<file path="src/rtl/nibbler_acc_pkg.sv">
// ---------------------------------------------------------------------------
// nibbler_acc_pkg
// Shared definitions for the nibble processor accumulator path.
//   - OP_* localparams : 3-bit operation codes driven by the control unit
//   - acc_op_e         : enum view of the same codes for decoders/debug
//   - acc_op_name      : helper that maps an op code to a short mnemonic
// ---------------------------------------------------------------------------
package nibbler_acc_pkg;

    localparam logic [2:0] OP_HOLD = 3'b000;
    localparam logic [2:0] OP_LOAD = 3'b001;
    localparam logic [2:0] OP_ADD  = 3'b010;
    localparam logic [2:0] OP_SUB  = 3'b011;
    localparam logic [2:0] OP_NAND = 3'b100;
    localparam logic [2:0] OP_PUSH = 3'b101;
    localparam logic [2:0] OP_POP  = 3'b110;
    localparam logic [2:0] OP_CLR  = 3'b111;

    // Enum members carry an E_ prefix so they do not collide with the
    // plain localparams above; the encodings are identical.
    typedef enum logic [2:0] {
        E_HOLD = 3'b000,
        E_LOAD = 3'b001,
        E_ADD  = 3'b010,
        E_SUB  = 3'b011,
        E_NAND = 3'b100,
        E_PUSH = 3'b101,
        E_POP  = 3'b110,
        E_CLR  = 3'b111
    } acc_op_e;

    function automatic string acc_op_name(input logic [2:0] code);
        case (code)
            OP_HOLD: return "HOLD";
            OP_LOAD: return "LOAD";
            OP_ADD:  return "ADD";
            OP_SUB:  return "SUB";
            OP_NAND: return "NAND";
            OP_PUSH: return "PUSH";
            OP_POP:  return "POP";
            default: return "CLR";
        endcase
    endfunction

endpackage

</file>
<file path="src/rtl/acc_lifo.sv">
// ---------------------------------------------------------------------------
// acc_lifo
// LIFO shadow stack for the accumulator.
//   clk, rst      : clock, synchronous active-high reset (empties the stack)
//   push, pop     : requests (never both at once); illegal ones are ignored
//   wdata         : value stored on a legal push
//   rdata         : current top-of-stack (valid while not empty)
//   full, empty   : registered occupancy flags
//   depth         : registered occupancy count
//   err           : one-cycle pulse after a push-when-full / pop-when-empty
// ---------------------------------------------------------------------------
module acc_lifo #(
    parameter int WIDTH = 4,
    parameter int DEPTH = 4
) (
    input  logic                         clk,
    input  logic                         rst,
    input  logic                         push,
    input  logic                         pop,
    input  logic [WIDTH-1:0]             wdata,
    output logic [WIDTH-1:0]             rdata,
    output logic                         full,
    output logic                         empty,
    output logic [$clog2(DEPTH+1)-1:0]   depth,
    output logic                         err
);

    localparam int DW = $clog2(DEPTH + 1);
    localparam int AW = (DEPTH > 1) ? $clog2(DEPTH) : 1;
    localparam logic [DW-1:0] ONE_V   = DW'(1);
    localparam logic [DW-1:0] DEPTH_V = DW'(DEPTH);

    logic [WIDTH-1:0] mem [0:DEPTH-1];

    logic [DW-1:0] count_q, count_d;
    logic          full_q, full_d;
    logic          empty_q, empty_d;
    logic          err_q, err_d;
    logic          we;
    logic [AW-1:0] wr_idx;
    logic [AW-1:0] top_idx;

    // The next free slot is the occupancy count; the top entry sits one
    // below it. Subtracting in AW bits wraps correctly when the stack is
    // completely full of a power-of-two depth.
    assign wr_idx  = count_q[AW-1:0];
    assign top_idx = wr_idx - AW'(1);

    // Occupancy update and overflow/underflow detection. Flags are derived
    // from the next count so full/empty/depth always agree with each other.
    always_comb begin
        count_d = count_q;
        err_d   = 1'b0;
        we      = 1'b0;
        if (push) begin
            if (full_q) begin
                err_d = 1'b1;
            end else begin
                we      = 1'b1;
                count_d = count_q + ONE_V;
            end
        end else if (pop) begin
            if (empty_q) begin
                err_d = 1'b1;
            end else begin
                count_d = count_q - ONE_V;
            end
        end
        full_d  = (count_d == DEPTH_V);
        empty_d = (count_d == '0);
    end

    always_ff @(posedge clk) begin
        if (rst) begin
            count_q <= '0;
            full_q  <= 1'b0;
            empty_q <= 1'b1;
            err_q   <= 1'b0;
        end else begin
            count_q <= count_d;
            full_q  <= full_d;
            empty_q <= empty_d;
            err_q   <= err_d;
        end
    end

    // Storage is never cleared; reset only resets the pointer, so stale
    // contents are unreachable afterwards.
    always_ff @(posedge clk) begin
        if (!rst && we) begin
            mem[wr_idx] <= wdata;
        end
    end

    assign rdata = empty_q ? '0 : mem[top_idx];
    assign full  = full_q;
    assign empty = empty_q;
    assign depth = count_q;
    assign err   = err_q;

endmodule

</file>
<file path="src/rtl/acc_stack_unit.sv">
// ---------------------------------------------------------------------------
// acc_stack_unit
// Parametrised accumulator with carry/zero flags and a LIFO shadow stack.
//   clk, rst   : clock, synchronous active-high reset (wins over en/op)
//   en, op     : operation enable and 3-bit op code (see nibbler_acc_pkg)
//   in_data    : operand / load value
//   out        : registered accumulator
//   carry      : carry / no-borrow flag, written only by ADD and SUB
//   zero       : registered (out == 0)
//   full/empty/depth : shadow stack occupancy
//   err        : one-cycle pulse after an illegal PUSH or POP
// SAT=1 clamps ADD overflow to all ones and SUB borrow to zero.
// ---------------------------------------------------------------------------
module acc_stack_unit
    import nibbler_acc_pkg::*;
#(
    parameter int WIDTH = 4,
    parameter int DEPTH = 4,
    parameter bit SAT   = 1'b0
) (
    input  logic                         clk,
    input  logic                         rst,
    input  logic                         en,
    input  logic [2:0]                   op,
    input  logic [WIDTH-1:0]             in_data,
    output logic [WIDTH-1:0]             out,
    output logic                         carry,
    output logic                         zero,
    output logic                         full,
    output logic                         empty,
    output logic [$clog2(DEPTH+1)-1:0]   depth,
    output logic                         err
);

    logic [WIDTH-1:0] acc_q, acc_d;
    logic             carry_q, carry_d;
    logic             zero_q, zero_d;

    logic [WIDTH:0]   add_full;
    logic [WIDTH:0]   sub_full;
    logic             push, pop;
    logic [WIDTH-1:0] stack_top;
    logic             stack_empty;

    assign push = en && (op == OP_PUSH);
    assign pop  = en && (op == OP_POP);

    acc_lifo #(
        .WIDTH (WIDTH),
        .DEPTH (DEPTH)
    ) u_lifo (
        .clk   (clk),
        .rst   (rst),
        .push  (push),
        .pop   (pop),
        .wdata (acc_q),
        .rdata (stack_top),
        .full  (full),
        .empty (stack_empty),
        .depth (depth),
        .err   (err)
    );

    assign empty = stack_empty;

    // Both arithmetic results are formed one bit wider so the MSB is the
    // carry-out; SUB uses two's complement so carry=1 means no borrow.
    assign add_full = {1'b0, acc_q} + {1'b0, in_data};
    assign sub_full = {1'b0, acc_q} + {1'b0, ~in_data} + {{WIDTH{1'b0}}, 1'b1};

    // ALU mux. Carry is reported the same in wrap and saturate mode; only
    // the stored accumulator value is clamped. A POP on an empty stack
    // leaves the accumulator alone.
    always_comb begin
        acc_d   = acc_q;
        carry_d = carry_q;
        if (en) begin
            case (op)
                OP_LOAD: acc_d = in_data;
                OP_ADD: begin
                    carry_d = add_full[WIDTH];
                    if (SAT && add_full[WIDTH]) acc_d = '1;
                    else                        acc_d = add_full[WIDTH-1:0];
                end
                OP_SUB: begin
                    carry_d = sub_full[WIDTH];
                    if (SAT && !sub_full[WIDTH]) acc_d = '0;
                    else                         acc_d = sub_full[WIDTH-1:0];
                end
                OP_NAND: acc_d = ~(acc_q & in_data);
                OP_POP: begin
                    if (!stack_empty) acc_d = stack_top;
                end
                OP_CLR:  acc_d = '0;
                default: acc_d = acc_q;
            endcase
        end
        zero_d = (acc_d == '0);
    end

    always_ff @(posedge clk) begin
        if (rst) begin
            acc_q   <= '0;
            carry_q <= 1'b0;
            zero_q  <= 1'b1;
        end else begin
            acc_q   <= acc_d;
            carry_q <= carry_d;
            zero_q  <= zero_d;
        end
    end

    assign out   = acc_q;
    assign carry = carry_q;
    assign zero  = zero_q;

endmodule

</file>
<file path="config.mk">
export PLATFORM = ihp-sg13g2
export DESIGN_NAME = acc_stack_unit
export DESIGN_NICKNAME = d
export VERILOG_FILES = /design/src/rtl/nibbler_acc_pkg.sv /design/src/rtl/acc_lifo.sv /design/src/rtl/acc_stack_unit.sv
export SDC_FILE = /design/constraint.sdc
export NUM_CORES = 1
export LEC_CHECK = 0
export BUFFER_PORTS_ARGS = -buffer_cell sg13g2_buf_2
export CAP_MARGIN = 25
export CELL_PAD_IN_SITES_DETAIL_PLACEMENT = 1
export CELL_PAD_IN_SITES_GLOBAL_PLACEMENT = 1
export CORE_ASPECT_RATIO = 0.9
export CORE_UTILIZATION = 42
export DETAILED_ROUTE_END_ITERATION = 8
export PLACE_DENSITY = 0.78
export SLEW_MARGIN = 20
export SYNTH_ARGS = -nofsm -noshare
export SYNTH_HDL_FRONTEND = slang
export SYNTH_SLANG_ARGS = --single-unit
</file>
<file path="constraint.sdc">
create_clock -name clk -period 1.2 [get_ports clk]
set_clock_uncertainty 0.05 [all_clocks]
set_input_delay 0.18 -clock clk [delete_from_list [all_inputs] [get_ports clk]]
set_output_delay 0.18 -clock clk [all_outputs]
set_load 0.005 [all_outputs]
</file>
<file path="ihp-sg13g2_excerpts/config.mk">
# Some lines of ihp-sg13g2/config.mk
# A value set with ?= is a default, which the design's own settings replace.
export DONT_USE_CELLS += \
sg13g2_lgcp_1 \
sg13g2_sighold \
sg13g2_slgcp_1 \
sg13g2_dfrbp_2
export CORE_MARGIN ?= 17.5
export PLACE_DENSITY ?= 0.65
export MIN_ROUTING_LAYER    ?= Metal2
export MAX_ROUTING_LAYER    ?= Metal5
</file>
<file path="ihp-sg13g2_excerpts/tech.lef">
# Some lines of ihp-sg13g2/lef/sg13g2_tech.lef
LAYER Metal2
  TYPE ROUTING ;
  DIRECTION VERTICAL ;
  PITCH 0.48 ;
  WIDTH 0.20 ;
END Metal2
LAYER Metal3
  TYPE ROUTING ;
  DIRECTION HORIZONTAL ;
  PITCH 0.42 ;
  WIDTH 0.20 ;
END Metal3
LAYER Metal4
  TYPE ROUTING ;
  DIRECTION VERTICAL ;
  PITCH 0.48 ;
  WIDTH 0.20 ;
END Metal4
LAYER Metal5
  TYPE ROUTING ;
  DIRECTION HORIZONTAL ;
  PITCH 0.42 ;
  WIDTH 0.20 ;
END Metal5
# Some lines of ihp-sg13g2/lef/sg13g2_stdcell.lef
SITE CoreSite
  CLASS CORE ;
  SIZE 0.48 BY 3.78 ;
END CoreSite
</file>
<file path="ihp-sg13g2_excerpts/setRC.tcl">
# Some lines of ihp-sg13g2/setRC.tcl
# kohm/um and pF/um, for estimates until the routed wires are extracted.
set_layer_rc -layer Metal2 -resistance 2.53519E-03 -capacitance 1.69121E-04
set_layer_rc -layer Metal3 -resistance 1.54329E-03 -capacitance 1.82832E-04
set_layer_rc -layer Metal4 -resistance 6.31424E-04 -capacitance 1.66454E-04
set_layer_rc -layer Metal5 -resistance 6.84051E-04 -capacitance 8.57431E-05
set_wire_rc -signal -resistance 2.07259E-03 -capacitance 1.73072E-04
set_wire_rc -clock -resistance 2.48603E-03 -capacitance 1.44812E-04
</file>
<file path="ihp-sg13g2_excerpts/cells.lib">
/* Excerpt of the cell library that the flow read, with its values unchanged. It holds, for a
   selection of cell families, the type with the most total area after synthesis (run 1). It also
   covers part of the worst setup path after synthesis (run 1). Delay tables are given for some arcs
   of that path, cut to the rows and columns near its slews and loads. Of an arc's conditions, only
   those that set its delay on the path are kept. Everything else is left out. */
/* ihp-sg13g2/lib/sg13g2_stdcell_typ_1p20V_25C.lib */
library (sg13g2_stdcell_typ_1p20V_25C) {
  delay_model : table_lookup;
  capacitive_load_unit (1,pf);
  leakage_power_unit : "1pW";
  time_unit : "1ns";
  voltage_unit : "1V";
  nom_temperature : 25;
  nom_voltage : 1.2;
  operating_conditions (sg13g2_stdcell_typ_1p20V_25C) {
    process : 1;
    temperature : 25;
    voltage : 1.2;
  }
  lu_table_template (TIMING_DELAY_7x7ds1) {
    variable_1 : input_net_transition;
    variable_2 : total_output_net_capacitance;
  }
  cell (sg13g2_a21oi_1) {
    area : 9.072;
    cell_leakage_power : 114.477;
    pin (Y) {
      direction : "output";
      function : "!((A1*A2)+B1)";
      timing () {
        related_pin : "A2";
        timing_sense : negative_unate;
        timing_type : combinational;
        cell_rise (TIMING_DELAY_7x7ds1) {
          index_1 ("0.0186, 0.0966, 0.174");
          index_2 ("0.001, 0.0234, 0.039");
          values ( \
            "0.0549455, 0.186451, 0.276798", \
            "0.0831245, 0.219637, 0.310125", \
            "0.100136, 0.247476, 0.338835" \
          );
        }
      }
    }
    pin (A1) {
      direction : "input";
      capacitance : 0.00301392;
    }
    pin (A2) {
      direction : "input";
      capacitance : 0.00304949;
    }
    pin (B1) {
      direction : "input";
      capacitance : 0.00287829;
    }
  }
  cell (sg13g2_buf_2) {
    area : 9.072;
    pin (X) {
      direction : "output";
      function : "A";
      timing () {
        related_pin : "A";
        timing_sense : positive_unate;
        timing_type : combinational;
        cell_rise (TIMING_DELAY_7x7ds1) {
          index_1 ("0.0186, 0.0966");
          index_2 ("0.001, 0.0468");
          values ( \
            "0.0560683, 0.126202", \
            "0.0935084, 0.164723" \
          );
        }
      }
    }
    pin (A) {
      direction : "input";
      capacitance : 0.00261926;
    }
  }
  cell (sg13g2_dfrbpq_1) {
    area : 48.9888;
    cell_leakage_power : 510.516;
    pin (Q) {
      direction : "output";
      function : "IQ";
      timing () {
        related_pin : "CLK";
        timing_sense : non_unate;
        timing_type : rising_edge;
        cell_rise (TIMING_DELAY_7x7ds1) {
          index_1 ("0.0186, 0.0966, 0.174");
          index_2 ("0.001, 0.0234, 0.039");
          values ( \
            "0.156312, 0.221556, 0.264872", \
            "0.193883, 0.259702, 0.303134", \
            "0.219552, 0.28525, 0.328671" \
          );
        }
      }
    }
    pin (CLK) {
      direction : "input";
      capacitance : 0.00276968;
    }
    pin (D) {
      direction : "input";
      capacitance : 0.00141962;
    }
    pin (RESET_B) {
      direction : "input";
      capacitance : 0.00508666;
    }
    ff (IQ,IQN) {
      clear : "RESET_B'";
      clocked_on : "CLK";
      next_state : "D";
    }
  }
  cell (sg13g2_mux2_1) {
    area : 18.144;
    cell_leakage_power : 246.339;
    pin (X) {
      direction : "output";
      function : "(!S*A0)+(S*A1)";
    }
    pin (A0) {
      direction : "input";
      capacitance : 0.00278055;
    }
    pin (A1) {
      direction : "input";
      capacitance : 0.00288461;
    }
    pin (S) {
      direction : "input";
      capacitance : 0.00505031;
    }
  }
  cell (sg13g2_mux4_1) {
    area : 38.1024;
    pin (X) {
      direction : "output";
      function : "(A0*(!S0*!S1))+(A1*(S0*!S1))+(A2*(!S0*S1))+(A3*(S0*S1))";
      timing () {
        related_pin : "S0";
        timing_sense : negative_unate;
        timing_type : combinational;
        when : "(A2 * !A3 * S1)";
        cell_fall (TIMING_DELAY_7x7ds1) {
          index_1 ("0.0186, 0.0966");
          index_2 ("0.001, 0.0234");
          values ( \
            "0.194835, 0.275779", \
            "0.234428, 0.315231" \
          );
        }
      }
    }
    pin (A0) {
      direction : "input";
      capacitance : 0.0027824;
    }
    pin (A1) {
      direction : "input";
      capacitance : 0.00275974;
    }
    pin (A2) {
      direction : "input";
      capacitance : 0.00278105;
    }
    pin (A3) {
      direction : "input";
      capacitance : 0.00284281;
    }
    pin (S0) {
      direction : "input";
      capacitance : 0.00824878;
    }
    pin (S1) {
      direction : "input";
      capacitance : 0.00501805;
    }
  }
  cell (sg13g2_nand2_1) {
    area : 7.2576;
    pin (Y) {
      direction : "output";
      function : "!(A*B)";
      timing () {
        related_pin : "B";
        timing_sense : negative_unate;
        timing_type : combinational;
        cell_rise (TIMING_DELAY_7x7ds1) {
          index_1 ("0.0186, 0.0966");
          index_2 ("0.001, 0.0234");
          values ( \
            "0.0264791, 0.090237", \
            "0.0522366, 0.133473" \
          );
        }
      }
    }
    pin (A) {
      direction : "input";
      capacitance : 0.00288593;
    }
    pin (B) {
      direction : "input";
      capacitance : 0.00297812;
    }
  }
  cell (sg13g2_nor2_1) {
    area : 7.2576;
    cell_leakage_power : 82.9235;
    pin (Y) {
      direction : "output";
      function : "!(A+B)";
    }
    pin (A) {
      direction : "input";
      capacitance : 0.00304068;
    }
    pin (B) {
      direction : "input";
      capacitance : 0.00291906;
    }
  }
  cell (sg13g2_nor2b_1) {
    area : 9.072;
    pin (Y) {
      direction : "output";
      function : "!(A+!B_N)";
      timing () {
        related_pin : "A";
        timing_sense : negative_unate;
        timing_type : combinational;
        cell_rise (TIMING_DELAY_7x7ds1) {
          index_1 ("0.0186, 0.0966");
          index_2 ("0.001, 0.0234, 0.039");
          values ( \
            "0.035322, 0.168088, 0.258256", \
            "0.0582541, 0.20336, 0.293643" \
          );
        }
      }
    }
    pin (A) {
      direction : "input";
      capacitance : 0.00292348;
    }
    pin (B_N) {
      direction : "input";
      capacitance : 0.00226593;
    }
  }
  cell (sg13g2_o21ai_1) {
    area : 9.072;
    cell_leakage_power : 126.64;
    pin (Y) {
      direction : "output";
      function : "!((A1+A2)*B1)";
    }
    pin (A1) {
      direction : "input";
      capacitance : 0.00337155;
    }
    pin (A2) {
      direction : "input";
      capacitance : 0.0033406;
    }
    pin (B1) {
      direction : "input";
      capacitance : 0.00320963;
    }
  }
}
</file>
### After elaboration in Yosys (flattened, before gate mapping)

Memory sizes are Yosys's and may differ from the RTL's.
Index checks and enable logic that the tools add are counted.

| word-level totals | value |
|---|---|
| word-level logic and storage cells | 49 |
| memory bits (writable) | 16 |
| register bits after elaboration | 12 |
| output and inout bits | 12 |
| bits of input ports | 10 |
| memories | 1 |

| operators by class | value |
|---|---|
| equality and inequality tests | 8 |
| muxes and demuxes | 16 |
| reductions and logical operators | 8 |
| add/sub/neg operators | 6 |
| bitwise logic cells | 3 |

Memory list:

| name | depth | bits a word | rd ports | clocked after Yosys merged registers in | write ports | line | RTL |
|---|---|---|---|---|---|---|---|
| u_lifo.mem | 4 | 4 | 1 | 0 | 1 | acc_lifo.sv:33 | `logic [WIDTH-1:0] mem [0:DEPTH-1];` |

Operators by type and width:

| cell | number |
|---|---|
| 4-bit one-hot mux with 6 select lines | 1 |
| 3-bit equality test (second input constant) | 5 |
| 3-bit two-way mux | 4 |
| 4-bit by 4-bit adder with 5-bit output | 2 |
| 1-bit two-way mux | 8 |
| 4-bit two-way mux | 2 |
| 4-bit NOT | 2 |
| 3-bit by 2-bit equality test with 1-bit output (second input constant) | 2 |
| 5-bit by 1-bit adder with 5-bit output (second input constant) | 1 |
| 4-bit AND | 1 |
| 4-bit logical NOT | 1 |
| 3-bit by 1-bit adder with 3-bit output (second input constant) | 1 |
| 3-bit by 1-bit equality test with 1-bit output (second input constant) | 1 |
| 1-bit logical AND | 3 |
| 3-bit logical NOT | 1 |
| 3-bit by 1-bit subtractor with 3-bit output (second input constant) | 1 |
| 1-bit one-hot mux with 2 select lines | 1 |
| 2-bit AND reduction | 1 |
| 2-bit nonzero test | 1 |
| 2-bit by 1-bit subtractor with 2-bit output (second input constant) | 1 |
| 1-bit logical NOT | 1 |

### Longest topological paths before layout

Gate-level depths: netlist (run 1).

| logic depth | value |
|---|---|
| depth in word-level cells | 6 |
| mapped depth | 8 |
| depth with buffers taken out | 7 |

### By module

Synthesis (run 1) repeated with hierarchy kept, for this count alone.

| second synthesis, totals | value |
|---|---|
| cells, all modules | 229 |
| area, all modules | 3,713.7 um^2 |

Modules (own cells, without submodules):

| module | cells an instance | sequential area each (um^2) | times used | area each (um^2) |
|---|---|---|---|---|
| acc_lifo | 87 | 1,077.8 | 1 | 2,037.5 |
| acc_stack_unit | 142 | 293.9 | 1 | 1,676.2 |

### Least setup slack after synthesis (run 1)

Ideal clock, no wire load.

| path | value |
|---|---|
| path kind | register -> register |
| from | register u_lifo.count_q[0], in the netlist u_lifo.depth[0] |
| to | register zero_q, in the netlist zero |
| data required time | 1.026 ns |
| cell stages (with the launch flop) | 9 |
| arrival | 0.973 ns |
| library setup time | 0.124 ns |
| buffers on the path | 1 |
| setup slack | 0.053 ns |
| clock period less this slack | 1.147 ns |
| path through | dfrbpq_1 -> buf_2 -> mux4_1 -> mux2_1 -> nand2_1 -> nand3b_1 -> nor2b_1 -> nand3_1 -> a21oi_1 |

| between the ends | value |
|---|---|
| cells in the longest elaborated chain, start to end | 6 |

Ends and longest elaborated chain:

| what | line | RTL |
|---|---|---|
| start: declaration | acc_lifo.sv:35 | `logic [DW-1:0] count_q, count_d;` |
| start signal: assignment | acc_lifo.sv:80 | `count_q <= count_d;` |
| 2-bit by 1-bit subtractor with 2-bit output | acc_lifo.sv:47 | `assign top_idx = wr_idx - AW'(1);` |
| memory read 4 x 4 bit | n/a |  |
| 4-bit two-way mux | acc_stack_unit.sv:92 | `if (!stack_empty) acc_d = stack_top;` |
| 4-bit one-hot mux with 6 select lines | acc_stack_unit.sv:78 | `case (op)` |
| 4-bit two-way mux | acc_stack_unit.sv:77 | `if (en) begin` |
| 4-bit logical NOT | acc_stack_unit.sv:98 | `zero_d = (acc_d == '0);` |
| end signal: assignment | acc_stack_unit.sv:109 | `zero_q <= zero_d;` |
| end: declaration | acc_stack_unit.sv:37 | `logic zero_q, zero_d;` |

Every way passes these cells.
A chain may end at the register's enable or synchronous reset.

### Worst setup path after layout (run 1)

| path | value |
|---|---|
| from | register acc_q[1], in the netlist out[1] |
| to | register zero_q, in the netlist zero |

| between the ends | value |
|---|---|
| cells in the longest elaborated chain, start to end | 5 |
| elaborated cells between the ends (all ways) | 9 |
| those cells by class | add/sub (3); mux (3); bitwise (2); reduce/logical (1) |

Ends and longest elaborated chain:

| what | line | RTL |
|---|---|---|
| start: declaration | acc_stack_unit.sv:35 | `logic [WIDTH-1:0] acc_q, acc_d;` |
| start signal: assignment | acc_stack_unit.sv:103 | `acc_q <= '0;` |
| start signal: assignment | acc_stack_unit.sv:107 | `acc_q <= acc_d;` |
| 4-bit by 4-bit adder with 5-bit output / 4-bit AND (equally long branches) | acc_stack_unit.sv:69, acc_stack_unit.sv:90 |  |
| 5-bit by 1-bit adder with 5-bit output / 4-bit NOT (equally long branches) | acc_stack_unit.sv:69, acc_stack_unit.sv:90 |  |
| 4-bit one-hot mux with 6 select lines | acc_stack_unit.sv:78 |  |
| 4-bit two-way mux (*) | acc_stack_unit.sv:77 |  |
| 4-bit logical NOT (*) | acc_stack_unit.sv:98 |  |

Mark *: on every way between the ends. The rest lies on a longest branch, timed or not.

### The excerpt's cells in the synthesized netlist (run 1)

Cells by type:

| cell type | number | area (um^2) |
|---|---|---|
| dfrbpq_1 | 28 | 1,371.7 |
| mux2_1 | 18 | 326.6 |
| o21ai_1 | 20 | 181.4 |
| nor2_1 | 22 | 159.7 |
| mux4_1 | 4 | 152.4 |
| a21oi_1 | 13 | 117.9 |
| nand2_1 | 16 | 116.1 |
| nor2b_1 | 8 | 72.6 |
| buf_2 | 6 | 54.4 |
| other types (19) | 69 | 758.2 |
| all cells | 204 | 3,311.1 |

### Slew, load and delay along the worst setup path after synthesis (run 1)

Ideal clock, no wire load.

| launch | value |
|---|---|
| path kind | register -> register |
| clock arrival at the launching flip-flop | 0.0000 ns |

Arcs:

| cell type | arc | edge in and out | input slew (ns) | load capacitance (pF) | cell delay (ns) |
|---|---|---|---|---|---|
| dfrbpq_1 | CLK to Q | rise to rise | 0.0000 | 0.0077 | 0.1667 |
| buf_2 | A to X | rise to rise | 0.0427 | 0.0322 | 0.1156 |
| mux4_1 | S0 to X | rise to fall | 0.0760 | 0.0028 | 0.2306 |
| mux2_1 | A1 to X | fall to fall | 0.0381 | 0.0029 | 0.1112 |
| nand2_1 | B to Y | fall to rise | 0.0356 | 0.0031 | 0.0384 |
| nand3b_1 | C to Y | rise to fall | 0.0294 | 0.0053 | 0.0902 |
| nor2b_1 | A to Y | fall to rise | 0.0758 | 0.0031 | 0.0654 |
| nand3_1 | C to Y | rise to fall | 0.0557 | 0.0030 | 0.0817 |
| a21oi_1 | A2 to Y | fall to rise | 0.0631 | 0.0014 | 0.0735 |

| end of the path | value |
|---|---|
| arrival | 0.9733 ns |
| data required time | 1.0261 ns |
| setup slack | 0.0528 ns |

==> results of run 1 <==
cells by family after synthesis:
family                 Yosys count
AO/OA/AOI/OAI                   44
XOR/XNOR                        12
buffers and inverters           19
flip-flops                      28
multiplexers                    22
other                            1
AND/OR/NAND/NOR                 78
flip-flops by register name, summed over array words and instances, names as in the netlist:
name,flops
u_lifo.mem,16
out,4
u_lifo.depth,3
carry,1
u_lifo.empty,1
u_lifo.err,1
u_lifo.full,1
zero,1
power by group through the flow:
stage / clock [mW] / sequential [mW] / combinational, mW
after global placement: 0 / 1.34 / 0.282
after detailed placement: 0 / 1.34 / 0.292
after global routing: 0.387 / 1.33 / 0.332
after CTS: 0.354 / 1.33 / 0.295
final: 0.344 / 1.33 / 0.299
after floorplan: 0 / 1.33 / 0.180
worst max-delay path: stages, from the launching register on:
cell and delay [ps]:
dfrbpq_2 210, buf_2 100, xor2_1 110, buf_1 80, a21oi_1 90, nor3_2 60, nand3b_1 120, nor2b_1 70
nand3_1 90, a21oi_1 80
path summary, 6_finish.rpt:
check | from | to | slack, ps
max | out[1]$_SDFF_PP0_ | zero$_SDFF_PP1_ | 9
min | en | u_lifo.err$_SDFF_PP0_ | 230
max reg2reg | out[1]$_SDFF_PP0_ | zero$_SDFF_PP1_ | 9
min reg2reg | u_lifo.mem[2][0]$_DFFE_PP_ | u_lifo.mem[2][0]$_DFFE_PP_ | 250
layout by cell type, fill, tap and decap left out, drive strengths merged, types with 2 or more instances in the layout:
cell type,Yosys,final
buf,12,79
tiehi,1,28
dfrbpq,28,28
nor2,22,22
o21ai,20,20
nand2,19,19
mux2,18,18
a21oi,13,13
nand2b,9,9
nor2b,8,8
inv,7,7
nor3,7,7
xor2,6,6
xnor2,6,6
a22oi,6,6
mux4,4,4
nand3,4,4
a21o,3,3
and2,3,3
and3,2,2
a221oi,2,2
nand3b,2,2
layout make-up:
type / instances / area (sq um)
clock buffer: 5 / 72.6
sequential: 28 / 1380
timing repair buffer: 74 / 675
tie: 28 / 203
inverter: 7 / 38.1
fill: 526 / 3240
multi-input combinational: 156 / 1780
timing repair:
item | 4_1_cts | 5_1_grt
setup endpoints to repair | 9 | 6
pin swaps | 0 | 2
gates resized for setup | 6 | 4
metal layers:
layer | GRT usage, % | routed length (um) | up-vias
Metal2 | 17.0 | 3860 | 722
Metal5 | 0 | 0 | -
Metal4 | 0 | 84 | 0
Metal3 | 10.7 | 3110 | 15
Metal1 | - | - | 896
==> summary.txt, run 1 <==
Run status
  – Status: finished clean

Worst setup path
  – Critical Path AT: 1220 ps
  – CP startpoint kind: flip-flop
  – Crit path capture type: flip-flop
  – Critical Path RT: 1230 ps
  – R2R cell count: 9
  – Setup Crit Path Kind: flip-flop to flip-flop
  – Crit Path Max Fanout: 6

Synth
  – Compound-Gate Fraction of Synth Area: 13.0%
  – Largest family of logic cells by synthesized area: simple AND/OR/NAND/NOR gates
  – Syn_area_per_cell: 16.2 sq um
  – Area share of the largest cell type after synthesis: 41.4%
  – Synth area leaders: dfrbpq_1 (41%), mux2_1 (9.9%), o21ai_1 (5.5%)
  – Yosys reg bits: 28
  – Multiplexer area fraction after synthesis: 14.5%
  – Area leader, netlist: dfrbpq_1
  – Mapped Cells: 204
  – Most common cell in the netlist: dfrbpq_1
  – Top FF cell, synth: dfrbpq_1
  – Cell area after synthesis: 3310 sq um
  – XOR/XNOR share of the synthesized area: 5.26%
  – Yosys Warn Count: 1
  – Simple-Gate Fraction of Synth Area: 20.5%
  – Synth cell types: 28
  – Register area share after synthesis: 41.4%
  – Commonest cells in the synthesized netlist: dfrbpq_1 (28), nor2_1 (22), o21ai_1 (20)

GRT
  – GRT Overall Usage: 6.75%
  – Global-route wire length before repair: 11500 um
  – GRT overflow: 0
  – Initial antenna violation count: 0
  – Vias in the first global route: 1820
  – Pin count of the biggest net entering global routing: 9

Placed design
  – Pre-CTS WS: -97.1 ps
  – Final RePlAce weighted congestion: 0.471
  – Inst Count DP: 293
  – IO Port Bufs: 21
  – Dpl cell area: 4040 sq um
  – Hpwl dp: 5920 um

Clocking
  – CTS tree: done
  – CTS clk-pin slew, worst paths: 50 ps
  – CTS Buffer Depth: 2
  – CTS H-Tree Depth: 2
  – Worst-skew pair later-pin latency: 200 ps
  – CTS Buf Count: 5
  – Hold Buf Count CTS: 0
  – Setup Buffers After CTS: 0
  – CTS Sinks: 28
  – Clock root cell: buf_4

STA
  – Achievable clock frequency: 839 MHz
  – Fin Hold WS: 226 ps
  – Final Hold Fails: 0
  – Setup Viol. Count Final: 0
  – Least-Margin Pin Slew: 209 ps
  – Final max-slew violation count: 0
  – Minimum clock period: 1190 ps
  – TNS Setup: 0 ps
  – Final Cycle Share: 99.3%
  – Max transition margin: 91.7%
  – Pins over their fanout limit: 0
  – Unrepaired setup endpoints after global routing: true
  – Post-route worst setup slack: 8.72 ps

Drt
  – DRT antenna net count: 0
  – Average wire per cell in the routed design: 23.7 um
  – Drt total wl: 7050 um
  – Via count: 1633
  – Routed vias/inst: 5.48
  – Residual DRC: 0
  – Pre-antenna DRT Iters: 4
  – Initial drt markers: 56

Cells and area
  – Antenna cell count: 0
  – Fraction of layout cells with a size suffix above 1: 16.8%
  – Final Util: 56.1%
  – Layout area overhead: 25.3%
  – Finished Cell Area: 4150 sq um
  – Final cell count without fillers: 298
  – Nets: 310

Floorplan
  – Die width: 129 um
  – Cell row count: 21
  – Initial Utilization: 44.8%
  – Tapcell Cnt: 0
  – Core area: 7390 sq um
  – # IOs: 22
  – Die Area: 15300 sq um
  – Die height: 119 um

Power
  – Internal: 1.61 mW
  – Psw: 361 uW
  – PnR Total Power: 1.97 mW
  – Combinational share of power: 15.2%
  – LEAKAGE: 192 nW
  – Clock network power share: 17.5%
  – Part of the power in registers: 67.4%
  – Maximum VDD drop: 3.73 mV
  – Power Density: 475 nW/um^2
  – Sw Ratio: 18.3%

Min path
  – Min-Delay Path Depth: 4
  – Type of the most critical hold path: primary input to flip-flop

Run
  – Maxcap violations: 0
No activity file was read; power rests on OpenSTA's default activity.
==> run 2: changes to the inputs <==
--- a/config.mk
+++ b/config.mk
@@ -9,10 +9,11 @@
 export CAP_MARGIN = 25
 export CELL_PAD_IN_SITES_DETAIL_PLACEMENT = 1
 export CELL_PAD_IN_SITES_GLOBAL_PLACEMENT = 1
-export CORE_ASPECT_RATIO = 0.9
+export CORE_ASPECT_RATIO = 0.7
 export CORE_UTILIZATION = 42
 export DETAILED_ROUTE_END_ITERATION = 8
 export PLACE_DENSITY = 0.78
+export REMOVE_ABC_BUFFERS = 1
 export SLEW_MARGIN = 20
 export SYNTH_ARGS = -nofsm -noshare
 export SYNTH_HDL_FRONTEND = slang
==> summary.txt, run 2 (synthesized netlist as in run 1, its figures left out) <==
Run status
  – Status: complete, but fails checks
  – Violated checks: setup timing

Floorplan
  – Die height: 109 um (-8.3%)
  – Tapcell Cnt: 0 (unchanged)
  – Cell row count: 19 (-9.5%)
  – # IOs: 22 (unchanged)
  – Die Area: 15400 sq um (+0.59%)
  – Initial Utilization: 43.7% (-1.1 points)
  – Die width: 141 um (+9.7%)
  – Core area: 7580 sq um (+2.6%)

STA
  – Setup Viol. Count Final: 1 (+1)
  – Final Cycle Share: 104% (+5.0 points)
  – Max transition margin: 91.0% (-0.64 points)
  – TNS Setup: -51.8 ps (-51.8 ps)
  – Unrepaired setup endpoints after global routing: true
  – Achievable clock frequency: 799 MHz (-4.8%)
  – Least-Margin Pin Slew: 225 ps (+16.2 ps)
  – Minimum clock period: 1250 ps (+60.5 ps)
  – Final max-slew violation count: 0 (unchanged)
  – Pins over their fanout limit: 0 (unchanged)
  – Post-route worst setup slack: -51.8 ps (-60.5 ps)
  – Final Hold Fails: 0 (unchanged)

Worst setup path
  – Critical Path AT: 1270 ps (+50 ps)
  – CP startpoint kind: flip-flop
  – Worst R2R End: zero$_SDFF_PP1_
  – Critical Path RT: 1220 ps (about the same)
  – Worst path max stage delay: 230 ps (+20 ps)
  – RR Startpoint: out[1]$_SDFF_PP0_
  – Crit path max-delay cell type: dfrbpq_2
  – Crit-path cells: buf_8, nor2_1, o21ai_1, o21ai_1, xnor2_1, a221oi_1, a21oi_1, a21oi_1
  – Crit Path Max Fanout: 5 (-1)
  – Reg2Reg Setup Slack: -50 ps (-60 ps)
  – Crit path capture type: flip-flop
  – R2R cell count: 8 (-1)
  – Setup Crit Path Kind: flip-flop to flip-flop

GRT
  – GRT Overall Usage: 6.64% (-0.12 points)
  – Global-route wire length before repair: 11600 um (+0.63%)
  – Initial antenna violation count: 0 (unchanged)
  – Pin count of the biggest net entering global routing: 9 (unchanged)
  – Vias in the first global route: 1820 (unchanged)
  – GRT overflow: 0 (unchanged)

Drt
  – Average wire per cell in the routed design: 24.3 um (+2.8%)
  – Metal3 wire length: 3600 um (+16%)
  – Via count: 1633 (unchanged)
  – Top layer in use: Metal4
  – Wl on Metal2: 3700 um (-4.2%)
  – Initial drt markers: 61 (+8.9%)
  – Metal4 WL: 31 um (-63%)
  – DRT antenna net count: 0 (unchanged)
  – Routed vias/inst: 5.43 (-1.0%)
  – Pre-antenna DRT Iters: 4 (unchanged)
  – Residual DRC: 0 (unchanged)
  – Drt total wl: 7320 um (+3.9%)

Min path
  – Min-Delay Path Depth: 4 (unchanged)
  – Worst Hold Launch: in_data[3]
  – Type of the most critical hold path: primary input to flip-flop
  – WHS Endpoint: carry$_SDFFE_PP0P_

Clocking
  – CTS Buf Count: 5 (unchanged)
  – Hold Buf Count CTS: 0 (unchanged)
  – CTS tree: done
  – CTS clk-pin slew, worst paths: 50 ps (about the same)
  – Worst-skew pair later-pin latency: 200 ps (about the same)
  – Clock root cell: buf_4
  – CTS Sinks: 28 (unchanged)
  – CTS Buffer Depth: 2 (unchanged)
  – CTS H-Tree Depth: 2 (unchanged)

Cells and area
  – Layout area overhead: 25.8%
  – Top reg by flops: u_lifo.mem
  – Fraction of layout cells with a size suffix above 1: 17.9% (+1.2 points)
  – Leading cell type in the layout, fill and taps excluded: buf_1
  – Most frequent cells in the layout: buf_1 (41), buf_2 (32), tiehi (28)
  – Largest register FFs: 16 (unchanged)
  – Nets: 313 (+0.97%)
  – Antenna cell count: 0 (unchanged)

Power
  – LEAKAGE: 202 nW (+5.0%)
  – Power Density: 477 nW/um^2 (+0.47%)
  – Maximum VDD drop: 3.67 mV (-1.6%)
  – PnR Total Power: 1.99 mW (+0.87%)

Placed design
  – IO Port Bufs: 21 (unchanged)
  – Hpwl dp: 6060 um (+2.4%)
  – Final RePlAce weighted congestion: 0.466 (-1.1%)

Run
  – Maxcap violations: 0 (unchanged)
[run 2: how the worst max path moves through the flow]
stage / startpoint / end / depth (start not counted)
5_1_grt: out[1]$_SDFF_PP0_ / zero$_SDFF_PP1_ / 7
3_5_place_dp: op[0] / zero$_SDFF_PP1_ / 9
4_1_cts: out[1]$_SDFF_PP0_ / zero$_SDFF_PP1_ / 8
2_1_floorplan: u_lifo.depth[0]$_SDFF_PP0_ / zero$_SDFF_PP1_ / 7
3_3_place_gp: op[0] / zero$_SDFF_PP1_ / 9
6_report: out[1]$_SDFF_PP0_ / zero$_SDFF_PP1_ / 8
[run 2: critical path, delay by kind of cell, from the launching register on]
family / cells / cell delay, ps
AO/OA/AOI/OAI: 5 / 610
XOR/XNOR: 1 / 130
buffers and inverters: 1 / 90
flip-flops: 1 / 230
AND/OR/NAND/NOR: 1 / 40
[run 2: cell type report]
cell class	count	area, sq um
fillers	547	3420
repair buffers	77	682
flip-flops and latches	28	1380
tie cells	28	203
clock buffers	5	72.6
multi-input cells	156	1790
inverters	7	38.1
[run 2: metrics by stage]
stage / setup WS [ps] / util, % / instance area (sq um) / hold WS, ps / instances
after detailed placement: -57.8 / 53.1 / 4030 / 243 / 295
after global routing: -157 / 54.9 / 4170 / 241 / 301
after CTS: 0.929 / 54.4 / 4130 / 217 / 301
final: -51.8 / 54.9 / 4170 / 227 / 301
after global placement: -41.8 / 53.1 / 4030 / 225 / 295
after floorplan: -118 / - / 3380 / 183 / 219
[run 2: repair_timing]
item | CTS | global route
endpoints found under the setup margin | 3 | 12
setup buffers | 1 | 1
resized for setup | 6 | 7
hold endpoints to repair | 0 | 0
pin swaps | 1 | 8
[run 2: power by group]
part           switching (mW)  internal (mW)
logic                   0.160          0.150
clock network           0.197          0.155
registers              0.0209           1.30
total                   0.378           1.61
[run 2: routing by layer]
metal	GRT usage, %	up-vias
Metal1	-	896
Metal2	14.6	727
Metal3	12.1	10
Metal5	0	-
Metal4	0	0
==> run 3: changes to the inputs <==
--- a/config.mk
+++ b/config.mk
@@ -5,11 +5,12 @@
 export SDC_FILE = /design/constraint.sdc
 export NUM_CORES = 1
 export LEC_CHECK = 0
-export BUFFER_PORTS_ARGS = -buffer_cell sg13g2_buf_2
+export BUFFER_PORTS_ARGS = -buffer_cell sg13g2_buf_4
 export CAP_MARGIN = 25
 export CELL_PAD_IN_SITES_DETAIL_PLACEMENT = 1
 export CELL_PAD_IN_SITES_GLOBAL_PLACEMENT = 1
 export CORE_ASPECT_RATIO = 0.7
+export CORE_MARGIN = 24
 export CORE_UTILIZATION = 42
 export DETAILED_ROUTE_END_ITERATION = 8
 export PLACE_DENSITY = 0.78
==> summary.txt, run 3 (synthesized netlist as in run 1, its figures left out) <==
Cells and area
  – Largest register FFs: 16 (unchanged)
  – Nets: 303 (-3.2%)
  – Layout area overhead: 26.8%
  – Final cell count without fillers: 291 (-3.3%)
  – Leading cell type in the layout, fill and taps excluded: buf_1
  – Antenna cell count: 0 (unchanged)
  – Most frequent cells in the layout: buf_1 (33), tiehi (28), buf_4 (26)
  – Multi-input gate area: 1790 sq um (-0.20%)
  – Layout filler cell count: 534 (-2.4%)
  – Fraction of layout cells with a size suffix above 1: 17.9% (-0.071 points)
  – Flip-flop and latch area: 1380 sq um (unchanged)
  – Top reg by flops: u_lifo.mem

GRT
  – GRT Overall Usage: 5.56% (-1.1 points)
  – Pin count of the biggest net entering global routing: 9 (unchanged)
  – Initial antenna violation count: 0 (unchanged)
  – GRT overflow: 0 (unchanged)
  – Global-route wire length before repair: 11600 um (+0.31%)
  – Vias in the first global route: 1838 (+0.99%)

Drt
  – Via count: 1638 (+0.31%)
  – Routed vias/inst: 5.63 (+3.8%)
  – Residual DRC: 0 (unchanged)
  – Initial drt markers: 72 (+18%)
  – Pre-antenna DRT Iters: 4 (unchanged)
  – DRT antenna net count: 0 (unchanged)
  – Drt total wl: 7220 um (-1.4%)
  – Average wire per cell in the routed design: 24.8 um (+2.0%)

Clocking
  – Clock root cell: buf_4
  – CTS H-Tree Depth: 2 (unchanged)
  – CTS clk-pin slew, worst paths: 50 ps (about the same)
  – CTS tree: done
  – CTS Buf Count: 5 (unchanged)
  – CTS Sinks: 28 (unchanged)
  – CTS Buffer Depth: 2 (unchanged)
  – Worst-skew pair later-pin latency: 200 ps (about the same)

Floorplan
  – # IOs: 22 (unchanged)
  – Die Area: 18800 sq um (+22%)
  – Die height: 122 um (+12%)
  – Die width: 154 um (+9.2%)
  – Cell row count: 19 (unchanged)
  – Initial Utilization: 43.5% (-0.20 points)
  – Core area: 7620 sq um (+0.45%)
  – Tapcell Cnt: 0 (unchanged)

STA
  – Least-Margin Pin Slew: 208 ps (-16.4 ps)
  – Post-route worst setup slack: -15.5 ps (+36.3 ps)
  – Final Cycle Share: 101% (-3.0 points)
  – Setup Viol. Count Final: 1 (unchanged)
  – Unrepaired setup endpoints after global routing: true
  – Minimum clock period: 1220 ps (-36.3 ps)
  – Max transition margin: 91.7% (+0.66 points)
  – Pins over their fanout limit: 0 (unchanged)
  – Final Hold Fails: 0 (unchanged)
  – TNS Setup: -15.5 ps (+36.3 ps)
  – Achievable clock frequency: 823 MHz (+3.0%)
  – Final max-slew violation count: 0 (unchanged)

Placed design
  – Final RePlAce weighted congestion: 0.470 (+0.84%)
  – IO Port Bufs: 21 (unchanged)
  – Inst Count DP: 284 (-3.7%)
  – Hpwl dp: 5920 um (-2.4%)
  – Pre-CTS WS: -91.5 ps (-33.7 ps)

Run status
  – Status: complete, but fails checks
  – Violated checks: setup timing

Worst setup path
  – Crit path capture type: flip-flop
  – Critical Path AT: 1240 ps (-30 ps)
  – Critical Path RT: 1230 ps (about the same)
  – Setup Crit Path Kind: flip-flop to flip-flop
  – CP startpoint kind: flip-flop
  – Crit Path Max Fanout: 6 (+1)

Power
  – Maximum VDD drop: 12.5 mV (+240%)
  – LEAKAGE: 207 nW (+2.4%)
  – Power Density: 473 nW/um^2 (-0.76%)

Min path
  – Type of the most critical hold path: primary input to flip-flop

Run
  – Maxcap violations: 0 (unchanged)
-- run 3: changes by cell type in the layout (fill, tap and decap cells not counted), sizes merged --
cell and delta:
buf -10
-- run 3: repair_timing --
action / in CTS / in global routing
endpoints found under the setup margin: 4 / 11
gates resized for setup: 3 / 9
setup buffers: 0 / 4
pin swaps: 2 / 5
hold buffers: 0 / 0
cloned: 0 / 0
-- run 3: metal layers --
metal   track usage, %  wire, um  part of all wire, %  vias to the layer above
Metal5               0        22                 0.30                        -
Metal4          0.0508        38                 0.53                        3
Metal3            9.52      3400                   47                       13
Metal2            13.2      3760                   52                      746
Metal1               -         -                    -                      876
-- run 3: final cells by class --
type / instances / share of cell area [%]
Multi-Input combinational cell: 156 / 42.6
Sequential cell: 28 / 32.8
Timing Repair Buffer: 67 / 17.1
Tie cell: 28 / 4.84
Clock buffer: 5 / 1.73
Inverter: 7 / 0.907
-- run 3: power by group --
part / total [mW] / internal (mW) / switching [mW]
combinational: 0.315 / 0.161 / 0.154
clock: 0.344 / 0.154 / 0.190
sequential: 1.33 / 1.31 / 0.0231
total: 1.99 / 1.62 / 0.367
-- run 3: worst max-delay path: stages (launching register included) --
cell,delay (ps)
dfrbpq_2,220
nand2b_1,100
a21oi_2,100
xor2_1,150
mux2_1,190
o21ai_1,110
nand3_1,90
a21oi_1,90
-- run 3: through the flow --
stage	cell area (sq um)	hold WS [ps]	power (mW)	utilization, %
final	4200	130	1.99	55.1
after global routing	4200	128	2.07	55.1
after CTS	4140	131	1.98	54.4
after detailed placement	4060	244	1.64	53.3
after global placement	4060	230	1.63	53.3
after floorplan	3380	183	1.49	-
-- run 3: worst paths after layout --
check | start | end | slack (ps) | depth (start not counted)
worst min register to register | u_lifo.mem[3][0]$_DFFE_PP_ | u_lifo.mem[3][0]$_DFFE_PP_ | 250 | 2
worst max register to register | out[1]$_SDFF_PP0_ | zero$_SDFF_PP1_ | -20 | 7
worst max-delay path | out[1]$_SDFF_PP0_ | zero$_SDFF_PP1_ | -20 | 7
worst min-delay path | op[2] | u_lifo.err$_SDFF_PP0_ | 130 | 3
